**src/rtl/prbs31_checker_32b.sv**
```systemverilog
// PRBS31 checker for 32-bit words: searches for LOCK_CNT consecutive self-consistent
// words, then freewheels the expected sequence and counts bit/word errors.
module prbs31_checker_32b #(
  parameter int unsigned LOCK_CNT   = 8,
  parameter int unsigned UNLOCK_CNT = 4
) (
  input  logic        clk,
  input  logic        rst,
  input  logic [31:0] din,
  input  logic        din_valid,
  input  logic        clear_cnt,
  output logic        locked,
  output logic        err_flag,
  output logic [31:0] err_bit_cnt,
  output logic [31:0] err_word_cnt,
  output logic [15:0] unlock_cnt
);

  localparam int unsigned MW = $clog2(LOCK_CNT + 1);
  localparam int unsigned BW = $clog2(UNLOCK_CNT + 1);

  typedef enum logic {SEARCH = 1'b0, LOCKED = 1'b1} state_t;

  // One 32-bit advance of the PRBS31 generator.
  function automatic logic [31:0] prbs_next(input logic [31:0] p);
    logic [31:4] h;
    logic [31:0] f;
    h       = p[30:3] ^ p[27:0];
    f[31:4] = h;
    f[3:0]  = {p[2:0], h[31]} ^ h[31:28];
    return f;
  endfunction

  function automatic logic [5:0] popcount32(input logic [31:0] v);
    logic [5:0] n;
    n = 6'd0;
    for (int i = 0; i < 32; i++) n = n + 6'(v[i]);
    return n;
  endfunction

  state_t         state;
  logic [31:0]    prev_din;
  logic           prev_ok;
  logic [31:0]    exp_word;
  logic [MW-1:0]  match_cnt;
  logic [BW-1:0]  bad_cnt;

  logic [31:0] mism;
  logic        has_err;
  logic        search_hit;
  logic [32:0] bit_sum;
  logic [31:0] bit_cnt_nxt;
  logic [31:0] word_cnt_nxt;
  logic [15:0] unlock_cnt_nxt;

  // Datapath: mismatch, self-sync compare and saturating counter increments.
  always_comb begin
    mism           = din ^ exp_word;
    has_err        = |mism;
    search_hit     = prev_ok && (din == prbs_next(prev_din));
    bit_sum        = {1'b0, err_bit_cnt} + 33'(popcount32(mism));
    bit_cnt_nxt    = bit_sum[32] ? 32'hffff_ffff : bit_sum[31:0];
    word_cnt_nxt   = (&err_word_cnt) ? err_word_cnt : err_word_cnt + 32'd1;
    unlock_cnt_nxt = (&unlock_cnt) ? unlock_cnt : unlock_cnt + 16'd1;
  end

  always_ff @(posedge clk) begin
    if (rst) begin
      state        <= SEARCH;
      locked       <= 1'b0;
      err_flag     <= 1'b0;
      err_bit_cnt  <= 32'd0;
      err_word_cnt <= 32'd0;
      unlock_cnt   <= 16'd0;
      prev_din     <= 32'd0;
      prev_ok      <= 1'b0;
      exp_word     <= 32'd0;
      match_cnt    <= MW'(0);
      bad_cnt      <= BW'(0);
    end else begin
      err_flag <= 1'b0;
      if (din_valid) begin
        case (state)
          SEARCH: begin
            prev_din <= din;
            prev_ok  <= 1'b1;
            if (search_hit) begin
              match_cnt <= match_cnt + MW'(1);
              if (match_cnt == MW'(LOCK_CNT - 1)) begin
                state    <= LOCKED;
                locked   <= 1'b1;
                exp_word <= prbs_next(din);
                bad_cnt  <= BW'(0);
              end
            end else begin
              match_cnt <= MW'(0);
            end
          end
          LOCKED: begin
            // Expected sequence freewheels; errored input never reseeds it.
            exp_word <= prbs_next(exp_word);
            if (has_err) begin
              err_flag     <= 1'b1;
              err_bit_cnt  <= bit_cnt_nxt;
              err_word_cnt <= word_cnt_nxt;
              if (bad_cnt == BW'(UNLOCK_CNT - 1)) begin
                state      <= SEARCH;
                locked     <= 1'b0;
                match_cnt  <= MW'(0);
                prev_din   <= din;
                prev_ok    <= 1'b1;
                bad_cnt    <= BW'(0);
                unlock_cnt <= unlock_cnt_nxt;
              end else begin
                bad_cnt <= bad_cnt + BW'(1);
              end
            end else begin
              bad_cnt <= BW'(0);
            end
          end
          default: begin
            state  <= SEARCH;
            locked <= 1'b0;
          end
        endcase
      end
      // Clear wins over any increment made above in the same cycle.
      if (clear_cnt) begin
        err_bit_cnt  <= 32'd0;
        err_word_cnt <= 32'd0;
        unlock_cnt   <= 16'd0;
      end
    end
  end

endmodule

```
**config.mk**
```make
export PLATFORM = ihp-sg13g2
export DESIGN_NAME = prbs31_checker_32b
export DESIGN_NICKNAME = d
export VERILOG_FILES = /design/src/rtl/prbs31_checker_32b.sv
export SDC_FILE = /design/constraint.sdc
export NUM_CORES = 1
export LEC_CHECK = 0
export ABC_CLOCK_PERIOD_IN_PS = 4410
export BUFFER_PORTS_ARGS = -buffer_cell sg13g2_buf_2
export CAP_MARGIN = 30
export CORE_ASPECT_RATIO = 1.75
export CORE_MARGIN = 25
export CORE_UTILIZATION = 61
export DETAILED_ROUTE_END_ITERATION = 8
export HOLD_SLACK_MARGIN = 0.15
export PLACE_DENSITY = 0.83
export SYNTH_ARGS = -nofsm -noshare
export SYNTH_HDL_FRONTEND = slang
export SYNTH_SLANG_ARGS = --single-unit
```
**constraint.sdc**
```tcl
create_clock -name clk -period 4.41 [get_ports clk]
set_input_delay 0.882 -clock clk [delete_from_list [all_inputs] [get_ports clk]]
set_output_delay 0.882 -clock clk [all_outputs]
set_load 0.03 [all_outputs]
```
### Word-level counts from Yosys, hierarchy flattened

Cells that the tools add are included.

* flip-flop bits (word level): 154
* bits of input ports: 36
* output and inout port bits: 82
* word-level logic and storage cells: 107

* add/subtract/negate cells: 36
* equal/unequal tests: 7
* mux-type cells: 30
* bitwise gates (word level): 11
* reduce and logical (&&, ||, !) cells: 12

Operators with widths (count)
* $add A6 B1 Y6: 26
* $mux W32: 3
* $xor A28 B28 Y28: 3
* $pmux W32 S2: 1
* $mux W31: 2
* $pmux W31 S2: 1
* $add A32 B6 Y33: 1
* $add A32 B1 Y32 const B: 1
* $eq A32 B32 Y1: 1
* $reduce_and A32 Y1: 1
* $reduce_or A32 Y1: 1
* $xor A32 B32 Y32: 1
* $add A16 B1 Y16 const B: 1
* $reduce_and A16 Y1: 1
* $mux W3: 4
* $mux W4: 3
* $xor A4 B4 Y4: 3
* $mux W1: 11
* $reduce_and A5 Y1: 2
* $reduce_and A3 Y1: 3
* $pmux W4 S2: 1
* $add A5 B1 Y6: 1
* $pmux W1 S2: 3
* $pmux W3 S2: 1
* other kinds (15): 20

### Logic depth before layout (Yosys ltp)

Gate-level depths: netlist (run 1).

* word-level depth: 34
* mapped depth: 22
* mapped depth without buffers: 17

### Least setup slack after synthesis (run 1)

No wires, ideal clock.

* kind: input to register
* start point: in din[8]
* end point: reg err_bit_cnt[10]
* library setup time: 138 ps
* data arrival time: 3632 ps
* required time: 4272 ps
* path slack: 640 ps
* stages: 19
* buffers on the path: 2
* path through: buf_8 -> xnor2_1 -> xnor2_1 -> xor2_1 -> xnor2_1 -> xnor2_1 -> xnor2_1 -> xnor2_1 -> xnor2_1 -> o21ai_1 -> a21oi_1 -> o21ai_1 -> o21ai_1 -> buf_8 -> and4_1 -> nor4_2 -> and2_2 -> nand4_1 -> a221oi_1

* cells in the longest elaborated chain, start to end: 27
* elaborated cells between the ends (all ways): 29
* those cells by class: 25 x add/sub; 1 x mux; 1 x bitwise; 2 x reduce/logical

RTL lines
* start, declared: RTL line 9 `input logic [31:0] din,`
* $xor A32 B32 Y32 *: RTL line 58 `mism = din ^ exp_word;`
* $add A6 B1 Y6 (24 in a row): RTL line 37 `for (int i = 0; i < 32; i++) n = n + 6'(v[i]);`
* $add A32 B6 Y33: RTL line 61 `bit_sum = {1'b0, err_bit_cnt} + 33'(popcount32(mism));`
* $mux W32: RTL line 62 `bit_cnt_nxt = bit_sum[32] ? 32'hffff_ffff : bit_sum[31:0];`
* end signal, assigned: RTL line 104 `err_bit_cnt <= bit_cnt_nxt;`
* end, declared: RTL line 14 `output logic [31:0] err_bit_cnt,`

Every way passes the cells marked *; elsewhere a longest branch is shown, timed or not.
A chain may end at the register's enable or synchronous reset.

### Worst setup path in the final report (run 1)

* start point: in din[2]
* end point: reg err_bit_cnt[30]

* cells in the longest elaborated chain, start to end: 33
* elaborated cells between the ends (all ways): 35
* those cells by class: 31 x add/sub; 1 x mux; 1 x bitwise; 2 x reduce/logical

RTL lines (RTL line)
* $xor A32 B32 Y32 *: 58
* $add A2 B1 Y3: 37
* $add A3 B1 Y4: 37
* $add A4 B1 Y5: 37
* $add A5 B1 Y6: 37
* $add A6 B1 Y6 (26 in a row): 37
* $add A32 B6 Y33: 61
* $mux W32: 62

Marked as above.

==> impl_metrics.tcl, run 1 <==
set metrics [dict create \
    status "finished, violations left" \
    violations "max-fanout violations" \
    avgSynthCellArea_um2 14.7 \
    drc 0 \
    clock-sinks 154 \
    n_tap_cell 0 \
    finalWorstSetupSlack_ns 0.395 \
    yosysSeqAreaShare_pct 38.9 \
    fin_tns_setup_ns 0 \
    num_vias 9729 \
    slowest_stage "xor2_1" \
    cts_buffers 49 \
    power_leakage_nw 676 \
    gp_congestion 0.576 \
    cts_tree "built" \
    placeableCoreArea_um2 31400 \
    cts_setup_buffers 0 \
    ys.flop_type "dfrbpq_1" \
    slowest_delay_ns 0.26 \
    route.metal3.wl_mm 15.0 \
    synth.largest_area_cell "dfrbpq_1" \
    synth_top_area_share_pct 38.9 \
    postRouteAntennaNets 0 \
    rrSetupSlack_ns 0.76 \
    path_max_fanout 8 \
    preCtsSetupSlack_ns 0.111 \
    clkLatencyLatePin_ns 0.38 \
    metal4_length_mm 3.42 \
    fin_crit_ns 4.01 \
    worstMarginPinSlew_ns 0.349 \
    reg2reg_depth 18 \
    synth_cells 1316 \
    start_util_pct 61.8 \
    skew_ns 0.00928 \
    drive_gt1_share_pct 11.6 \
    wire_per_inst_um 25.3 \
    die-area_um2 52900 \
    synth_seq_cells 154 \
    finalSetupViolCount 0 \
    die_y_um 286 \
    antenna_found_initial 0 \
    cts_hold_buf 0 \
    hold_viol 0 \
    grt_overflow 0 \
    nNetsFinal 1643 \
    dieWidth_um 185 \
    yosysWarnings 1 \
    metal2_length_mm 22.3 \
    finalCritPeriodShare_pct 91.0 \
    num_rows 62 \
    final_max_slew_viol_count 0 \
    worstPathArrival_ns 4.25 \
    hpwl_mm 32.1 \
    fmax_mhz 249 \
    grt_pass1_vias 8993 \
    hold_class "flop to flop" \
    synth_cell_type_count 40 \
    clk_pin_slew_worst_paths_ns 0.03 \
    track_usage_pct 10.3 \
    io_pins 118 \
    port_buffers 117 \
    worstPathRequired_ns 4.65 \
    r2r-end "err_bit_cnt[30]" \
    drv_fanout 1 \
    synthesis.area_um2 19400 \
    areaGrowthSynthToFinish_pct 16.7 \
    ys_top_cells_by_area "dfrbpq_1 (39%), xnor2_1 (12%), xor2_1 (7.3%)" \
    clock_path_buffers 3 \
    startpoint "din[2]" \
    grt_pass1_wl_mm 61.8 \
    endpoint "err_bit_cnt[30]" \
    avgViaCountPerCell 6.04 \
    dr.pass1.iters 5 \
    slew_headroom_pct 86.1 \
    critPathKind "input port to flop" \
    cp-start-kind "input port" \
    ctsResizeCount 0 \
    cts-root-buf "buf_8" \
    vdd_drop_max_v 0.00430 \
    htreeDepth 5 \
    totalWireLength_mm 40.8 \
    max-cap-violations 0 \
    initialDrtViolationCount 832 \
    r2r-start "exp_word[14]" \
    cp-end-kind "flop" \
    rsz0062_at_grt "false" \
    diodes 0 \
    power_density_nw_per_um2 207 \
    grt_max_degree 17 \
    path_cells "buf_2 > xnor2_1 > o21ai_1 > nand3_1 > and4_1 > nor4_1 > nor2_2 > xnor2_1 > xnor2_1 > a21oi_1 > xor2_1 > xor2_1 > o21ai_1 > and4_1 > nor4_2 > buf_1 > nand4_1 > xor2_1 > o21ai_1" \
]
-- metrics by stage --
step	instance area, um2	util, %	hold WS [ns]	power (W)	instances
floorplan	20500	-	0.255	0.00299	1469
global placement	21100	67.3	0.267	0.00308	1556
detailed placement	21100	67.3	0.267	0.00311	1556
CTS	22700	72.2	0.275	0.00469	1611
global route	22700	72.2	0.287	0.00489	1611
finish	22700	72.2	0.274	0.00470	1611
-- logic make-up after synthesis --
logic type	synth area share [%]
multiplexers	0.0935
buffers and inverters	5.99
other	0.0374
AO/OA/AOI/OAI	11.6
XOR/XNOR	19.6
AND/OR/NAND/NOR	23.8
flip-flops	38.9
-- registers in the layout, indices dropped and copies added, names as in the netlist --
signal	cells
bad_cnt	3
err_bit_cnt	32
err_flag	1
err_word_cnt	32
exp_word	32
locked	1
match_cnt	4
prev_din	31
prev_ok	1
state	1
unlock_cnt	16
-- where the power goes --
group / switching, W / internal, W / total (W)
clock network: 0.000503 / 0.00108 / 0.00158
logic: 0.000729 / 0.000447 / 0.00118
registers: 0.0000189 / 0.00192 / 0.00194
total: 0.00125 / 0.00345 / 0.00470
-- cells in the final DEF, fill, tap and decap left out, types with 11 or more instances in the layout --
cell type,n
dfrbpq_1,154
nand4_1,30
nand2_1,182
buf_8,33
a21oi_1,113
buf_1,73
buf_16,16
nand3_1,53
xor2_1,97
xnor2_1,165
o21ai_1,89
nor2b_1,18
nand2b_1,38
and3_1,11
inv_1,36
and2_1,35
tiehi,154
nor4_1,13
buf_2,117
nor3_1,18
nor2_1,88
-- critical path, delay by kind of cell --
family / cells / cell delay (ns)
and+or+nand+nor: 7 / 1.35
AOI/OAI and AO/OA: 4 / 0.72
xor gates and xnor gates: 6 / 0.97
buffers and inverters: 2 / 0.33
-- metal layers --
metal / share of wire, % / GRT usage [%]
Metal5: 0.11 / 0
Metal2: 55 / 28.7
Metal3: 37 / 13.2
Metal4: 8.4 / 1.17
-- synthesized netlist by cell type (2+ instances only) --
cell / instances
nand2b_1: 38
nor2_2: 2
inv_1: 30
or4_1: 2
nand2_2: 3
or2_1: 10
a21oi_2: 3
buf_8: 11
nor2b_1: 18
a22oi_1: 9
nand3_1: 53
o21ai_1: 89
and3_1: 11
buf_4: 7
and2_1: 35
nor3_1: 18
a21o_1: 10
xor2_1: 97
nor4_2: 4
a21oi_1: 113
buf_2: 6
nor2_1: 88
buf_1: 79
xnor2_1: 165
nor4_1: 13
and4_1: 10
or3_1: 4
nor3_2: 2
and4_2: 3
a221oi_1: 10
nand4_1: 30
dfrbpq_1: 154
nand2_1: 182
-- how the worst min path moves through the flow --
stage | slack, ns | cells past startpoint | startpoint | endpoint
after floorplan | 0.26 | 1 | bad_cnt[2] | bad_cnt[2]
after global placement | 0.27 | 1 | bad_cnt[2] | bad_cnt[2]
after detailed placement | 0.27 | 1 | bad_cnt[2] | bad_cnt[2]
after CTS | 0.27 | 1 | bad_cnt[2] | bad_cnt[2]
after global routing | 0.29 | 1 | bad_cnt[2] | bad_cnt[2]
final | 0.27 | 1 | bad_cnt[2] | bad_cnt[2]
-- final cells by class --
type,count,area (um2)
clock buffers,49,1500
clock inverters,6,32.7
fillers,1440,8730
inverters,31,174
multi-input cells,1027,10700
flip-flops and latches,154,7540
tie cells,154,1120
repair buffers,190,1590
Note: power is estimated with default switching activity, not from simulation.
==> run 2: changes to the inputs <==
==> config.mk (replaced) <==
export PLATFORM = ihp-sg13g2
export DESIGN_NAME = prbs31_checker_32b
export DESIGN_NICKNAME = d
export VERILOG_FILES = /design/src/rtl/prbs31_checker_32b.sv
export SDC_FILE = /design/constraint.sdc
export NUM_CORES = 1
export LEC_CHECK = 0
export ABC_AREA = 0
export ABC_CLOCK_PERIOD_IN_PS = 3600
export BUFFER_PORTS_ARGS = -buffer_cell sg13g2_buf_2
export CAP_MARGIN = 30
export CORE_ASPECT_RATIO = 1.75
export CORE_MARGIN = 25
export CORE_UTILIZATION = 55
export DETAILED_ROUTE_END_ITERATION = 8
export HOLD_SLACK_MARGIN = 0.15
export PLACE_DENSITY = 0.79
export SYNTH_ARGS = -nofsm -noshare
export SYNTH_HDL_FRONTEND = slang
export SYNTH_SLANG_ARGS = --single-unit
==> constraint.sdc (replaced) <==
create_clock -name clk -period 3.6 [get_ports clk]
set_input_delay 0.72 -clock clk [delete_from_list [all_inputs] [get_ports clk]]
set_output_delay 0.72 -clock clk [all_outputs]
set_load 0.03 [all_outputs]
==> run 2 against run 1 <==
Net effect:
- the flow still finishes with violations (max-fanout violations)
- first-iteration DRC count down 9.5%
- sequential power up 22%
- combinational power up 51%
- wire length up 3.9%
- critical path type unchanged
- largest power group unchanged
==> impl_metrics.tcl, run 2 (same netlist as run 1, synthesis figures left out) <==
set metrics [dict create \
    reg_top3 "err_bit_cnt (32), err_word_cnt (32), exp_word (32)" \
    hold_viol 0 \
    violations "max-fanout violations" \
    clock-sinks 154 \
    power_density_nw_per_um2 259 \
    power_leakage_nw 826 \
    cts_hold_buf 0 \
    die-area_um2 57300 \
    wire_per_inst_um 24.6 \
    num_vias 10099 \
    slowest_stage "nor4_2" \
    rrSetupSlack_ns 0.35 \
    track_usage_pct 9.84 \
    finalCritPeriodShare_pct 94.0 \
    die_y_um 298 \
    fin_crit_ns 3.38 \
    drv_fanout 1 \
    slowest_delay_ns 0.19 \
    cts-root-buf "buf_8" \
    worstPathArrival_ns 3.62 \
    slew_headroom_pct 83.4 \
    num_rows 65 \
    layout_commonest_cell "nand2_1" \
    initialDrtViolationCount 753 \
    reg2reg_depth 21 \
    dpl-instance-area_um2 21900 \
    status "finished, violations left" \
    n_tap_cell 0 \
    path_cells "buf_2 > xor2_1 > buf_2 > a21o_1 > nand4_1 > buf_1 > a22oi_1 > nor4_2 > buf_1 > nor4_2 > or3_1 > nand4_1 > or3_1 > nand2_2 > xor2_1 > o21ai_1 > buf_1 > and4_1 > nor4_2 > buf_4 > buf_1 > nand3_1 > xor2_1 > o21ai_1" \
    max-cap-violations 0 \
    path_max_fanout 8 \
    grt_pass1_wl_mm 64.7 \
    hpwl_mm 33.3 \
    grt_pass1_vias 9284 \
    finalSetupViolCount 0 \
    fin_cells 1723 \
    port_buffers 117 \
    cts_tree "built" \
    avgViaCountPerCell 5.86 \
    dieWidth_um 192 \
    totalWireLength_mm 42.4 \
    critPathKind "input port to flop" \
    hold_class "flop to flop" \
    r2r-end "err_bit_cnt[15]" \
    skew_ns 0.00839 \
    htreeDepth 5 \
    io_pins 118 \
    clock_path_buffers 3 \
    worstPathRequired_ns 3.83 \
    clk_pin_slew_worst_paths_ns 0.03 \
    dr.pass1.iters 4 \
    placeableCoreArea_um2 34700 \
    grt_max_degree 17 \
    final_max_slew_viol_count 0 \
    fmax_mhz 296 \
    diodes 0 \
    hold_end "bad_cnt[2]" \
    gp_congestion 0.544 \
    drc 0 \
    nNetsFinal 1755 \
    start_util_pct 56.0 \
    grt_overflow 0 \
    layout_common_cells "nand2_1 (181), buf_1 (169), xnor2_1 (165)" \
    hold_start "bad_cnt[2]" \
    final_area_um2 23500 \
    antenna_found_initial 0 \
    cp-start-kind "input port" \
    r2r-start "exp_word[0]" \
    fillCellCount 1710 \
    areaGrowthSynthToFinish_pct 21.3 \
    drive_gt1_share_pct 11.9 \
    crit_top_cell "buf_1" \
    postRouteAntennaNets 0 \
    worstMarginPinSlew_ns 0.416 \
    vdd_drop_max_v 0.0137 \
    cts_buffers 49 \
    cp-end-kind "flop" \
    dp_cells 1657 \
    clkLatencyLatePin_ns 0.37 \
    worstHoldPathCells 1 \
]
-- run 2: report_power, final --
| part | total, W | internal, W | switching [W] |
|---|---|---|---|
| Combinational | 0.00178 | 0.000777 | 0.00101 |
| Sequential | 0.00237 | 0.00235 | 0.0000231 |
| Clock | 0.00195 | 0.00132 | 0.000624 |
| Total | 0.00611 | 0.00445 | 0.00165 |
-- run 2: metrics by stage --
stage | hold slack [ns] | setup TNS [ns] | setup WS (ns) | util (%) | total power (W)
6_report | 0.272 | 0 | 0.216 | 67.9 | 0.00611
5_1_grt | 0.294 | -0.0172 | -0.0142 | 67.9 | 0.00640
4_1_cts | 0.278 | 0 | 0.229 | 67.6 | 0.00602
3_5_place_dp | 0.270 | -2.67 | -0.141 | 63.1 | 0.00406
3_3_place_gp | 0.267 | -0.0257 | -0.0257 | 63.1 | 0.00400
2_1_floorplan | 0.255 | 0 | 0.000816 | - | 0.00366
-- run 2: per-layer routing --
layer | routed length, um | GRT usage [%]
Metal5 | 0 | 0
Metal4 | 3460 | 0.925
Metal3 | 15700 | 12.6
Metal2 | 23300 | 27.5
-- run 2: worst max path at each step --
stage	end	from	slack, ns
after floorplan	err_bit_cnt[10]	din[8]	0.0008
after global placement	err_bit_cnt[4]	din[12]	-0.03
after detailed placement	err_bit_cnt[4]	din[12]	-0.14
after CTS	err_bit_cnt[15]	din[12]	0.23
after global routing	err_bit_cnt[15]	din[0]	-0.01
final	err_bit_cnt[15]	din[14]	0.22
-- run 2: critical path: cells and delay by family --
family                    cells  cell delay [ns]
buffers and inverters         7             0.74
xor gates and xnor gates      3             0.46
and+or+nand+nor              10             1.23
AOI/OAI and AO/OA             4             0.44
-- run 2: final cells by class --
class,count,area (um2),area share [%]
multi-input cells,1027,10700,45.5
inverters,31,174,0.740
clock inverters,6,32.7,0.139
clock buffers,49,1500,6.39
tie cells,154,1120,4.75
repair buffers,302,2460,10.4
flip-flops and latches,154,7540,32.1
-- run 2: timing repair --
action	in CTS	in global routing
gates resized for setup	0	6
setup buffers	0	11
setup endpoints to repair	0	29
==> run 3: changes to the inputs <==
--- a/config.mk
+++ b/config.mk
@@ -13,6 +13,7 @@
 export CORE_MARGIN = 25
 export CORE_UTILIZATION = 55
 export DETAILED_ROUTE_END_ITERATION = 8
+export GPL_TIMING_DRIVEN = 0
 export HOLD_SLACK_MARGIN = 0.15
 export PLACE_DENSITY = 0.79
 export SYNTH_ARGS = -nofsm -noshare
==> run 3 against run 2 <==
Net effect:
- the run ends with max-fanout violations, negative setup slack unresolved
- sequential share of layout area down 0.56 points
- highest routed layer unchanged
- maximum frequency fell by 6.1%
- critical path type unchanged
- sequential cell count is the same
- global-route usage increased by 0.21 points
- die area is the same
- cell count is 0.12% higher
- hold slack improved by 0.015 ns
- combinational power increased by 10%
- sequential power hardly changed
==> impl_metrics.tcl, run 3 (same netlist as run 1, synthesis figures left out) <==
set metrics [dict create \
    status "finished, violations left" \
    violations "max-fanout violations, negative setup slack" \
    track_usage_pct 10.0 \
    hold_viol 0 \
    avgViaCountPerCell 6.02 \
    finalWorstSetupSlack_ns -0.00213 \
    drv_fanout 1 \
    worstPathRequired_ns 3.83 \
    cts_tree "built" \
    fin_util_pct 69.1 \
    total_power_w 0.00627 \
    cp-end-kind "flop" \
    n_tap_cell 0 \
    placeableCoreArea_um2 34700 \
    vdd_drop_max_v 0.0363 \
    cts-root-buf "buf_8" \
    finalCritPeriodShare_pct 100 \
    die_y_um 298 \
    dr.pass1.iters 5 \
    skew_ns 0.0106 \
    grt_max_degree 17 \
    grt_pass1_wl_mm 66.1 \
    cts_hold_buf 0 \
    slew_headroom_pct 81.4 \
    grt_overflow 0 \
    clock_path_buffers 3 \
    critPathKind "input port to flop" \
    finalSetupViolCount 1 \
    num_vias 10376 \
    layout_common_cells "nand2_1 (178), buf_1 (167), xnor2_1 (165)" \
    drive_gt1_share_pct 12.8 \
    path_max_fanout 6 \
    nNetsFinal 1757 \
    fin_tns_setup_ns -0.00213 \
    final_max_slew_viol_count 0 \
    cp-start-kind "input port" \
    die-area_um2 57300 \
    cts_buffers 49 \
    reg_top3 "err_bit_cnt (32), err_word_cnt (32), exp_word (32)" \
    initialDrtViolationCount 918 \
    drc 0 \
    totalWireLength_mm 44.0 \
    clkLatencyLatePin_ns 0.37 \
    diodes 0 \
    areaGrowthSynthToFinish_pct 23.4 \
    hpwl_mm 33.7 \
    io_pins 118 \
    power_density_nw_per_um2 262 \
    fin_crit_ns 3.60 \
    hold_class "flop to flop" \
    slowest_stage "nor4_2" \
    clk_pin_slew_worst_paths_ns 0.02 \
    crit_family "simple AND/OR/NAND/NOR gates" \
    worst_hold_slack_ns 0.286 \
    max-cap-violations 0 \
    grt_pass1_vias 9518 \
    port_buffers 85 \
    slowest_delay_ns 0.20 \
    htreeDepth 5 \
    worstPathArrival_ns 3.84 \
    layout_commonest_cell "nand2_1" \
    dieWidth_um 192 \
    crit_buf_inv 10 \
    power_leakage_nw 819 \
    fmax_mhz 278 \
    num_rows 65 \
    gp_congestion 0.541 \
    wire_per_inst_um 25.5 \
    clock-sinks 154 \
    postRouteAntennaNets 0 \
    start_util_pct 56.0 \
    worstMarginPinSlew_ns 0.467 \
    antenna_found_initial 0 \
    rsz0062_at_grt "true" \
]
## run 3: cell count changes in the layout (fill, tap and decap cells not counted), moves of 2 or more
| cell | change |
|---|---|
| buf_2 | -20 |
| nor4_1 | -3 |
| buf_4 | +8 |
| nand2_2 | +3 |
| a21oi_2 | +5 |
| buf_8 | +14 |
| a21oi_1 | -5 |
| buf_16 | +2 |
| nor4_2 | +3 |
| nand2_1 | -3 |
| buf_1 | -2 |
## run 3: metrics by stage
step                      area, um2  instances  worst slack [ns]
after CTS                     23400       1687           0.00559
after global routing          24000       1725            -0.164
after floorplan               20500       1469          0.000816
after global placement        21300       1554            -0.542
after detailed placement      21600       1598            -0.936
final                         24000       1725          -0.00213
## run 3: metal layers
metal / routed length [um] / part of all wire, % / vias to the layer above / global-route usage (%)
Metal1: - / - / 5152 / -
Metal2: 22900 / 52 / 4672 / 27.9
Metal3: 16100 / 37 / 552 / 12.7
Metal4: 4930 / 11 / 0 / 1.35
Metal5: 0 / 0 / - / 0
## run 3: worst register-to-register path: stages, from the launching register on
cell      delay [ns]
dfrbpq_1        0.23
xor2_1          0.15
buf_2           0.12
buf_1           0.07
o21ai_1         0.14
nand4_1         0.14
buf_2           0.12
and4_1          0.10
nor4_2          0.19
nor2_2          0.11
buf_2           0.10
o21ai_1         0.08
nand4_1         0.13
o21ai_1         0.13
buf_2           0.12
nand2_2         0.05
xor2_1          0.15
buf_1           0.12
o21ai_1         0.09
buf_8           0.10
and4_1          0.09
nor4_2          0.20
buf_2           0.15
buf_1           0.08
nand4_1         0.12
xor2_1          0.13
o21ai_1         0.10
## run 3: what timing repair did
item / in CTS / in global routing
endpoints found under the setup margin: 31 / 32
pin swaps: 26 / 54
gates resized for setup: 10 / 35
setup buffers: 34 / 40
endpoints found under the hold margin: 0 / 0
## run 3: cell type report
| class | instances | area (um2) |
|---|---|---|
| multi-input combinational | 1027 | 10800 |
| fill | 1658 | 10700 |
| sequential | 154 | 7540 |
| timing repair buffer | 203 | 1770 |
| clock buffer | 49 | 1500 |
| tie | 154 | 1120 |
| buffer | 101 | 1030 |
| inverter | 31 | 174 |
| clock inverter | 6 | 32.7 |
## run 3: path summary, 6_finish.rpt
kind	startpoint	endpoint	slack (ns)	cells after the start
worst max-delay path	din[12]	err_bit_cnt[9]	-0.002	27
worst min-delay path	bad_cnt[2]	bad_cnt[2]	0.29	1
worst max register to register	exp_word[12]	err_bit_cnt[9]	0.16	26
worst min register to register	bad_cnt[2]	bad_cnt[2]	0.29	1
## run 3: where the power goes
group          switching (W)  total [W]  internal [W]
logic                0.00107    0.00196      0.000885
clock network       0.000618    0.00194       0.00132
registers          0.0000186    0.00237       0.00235
total                0.00171    0.00627       0.00456
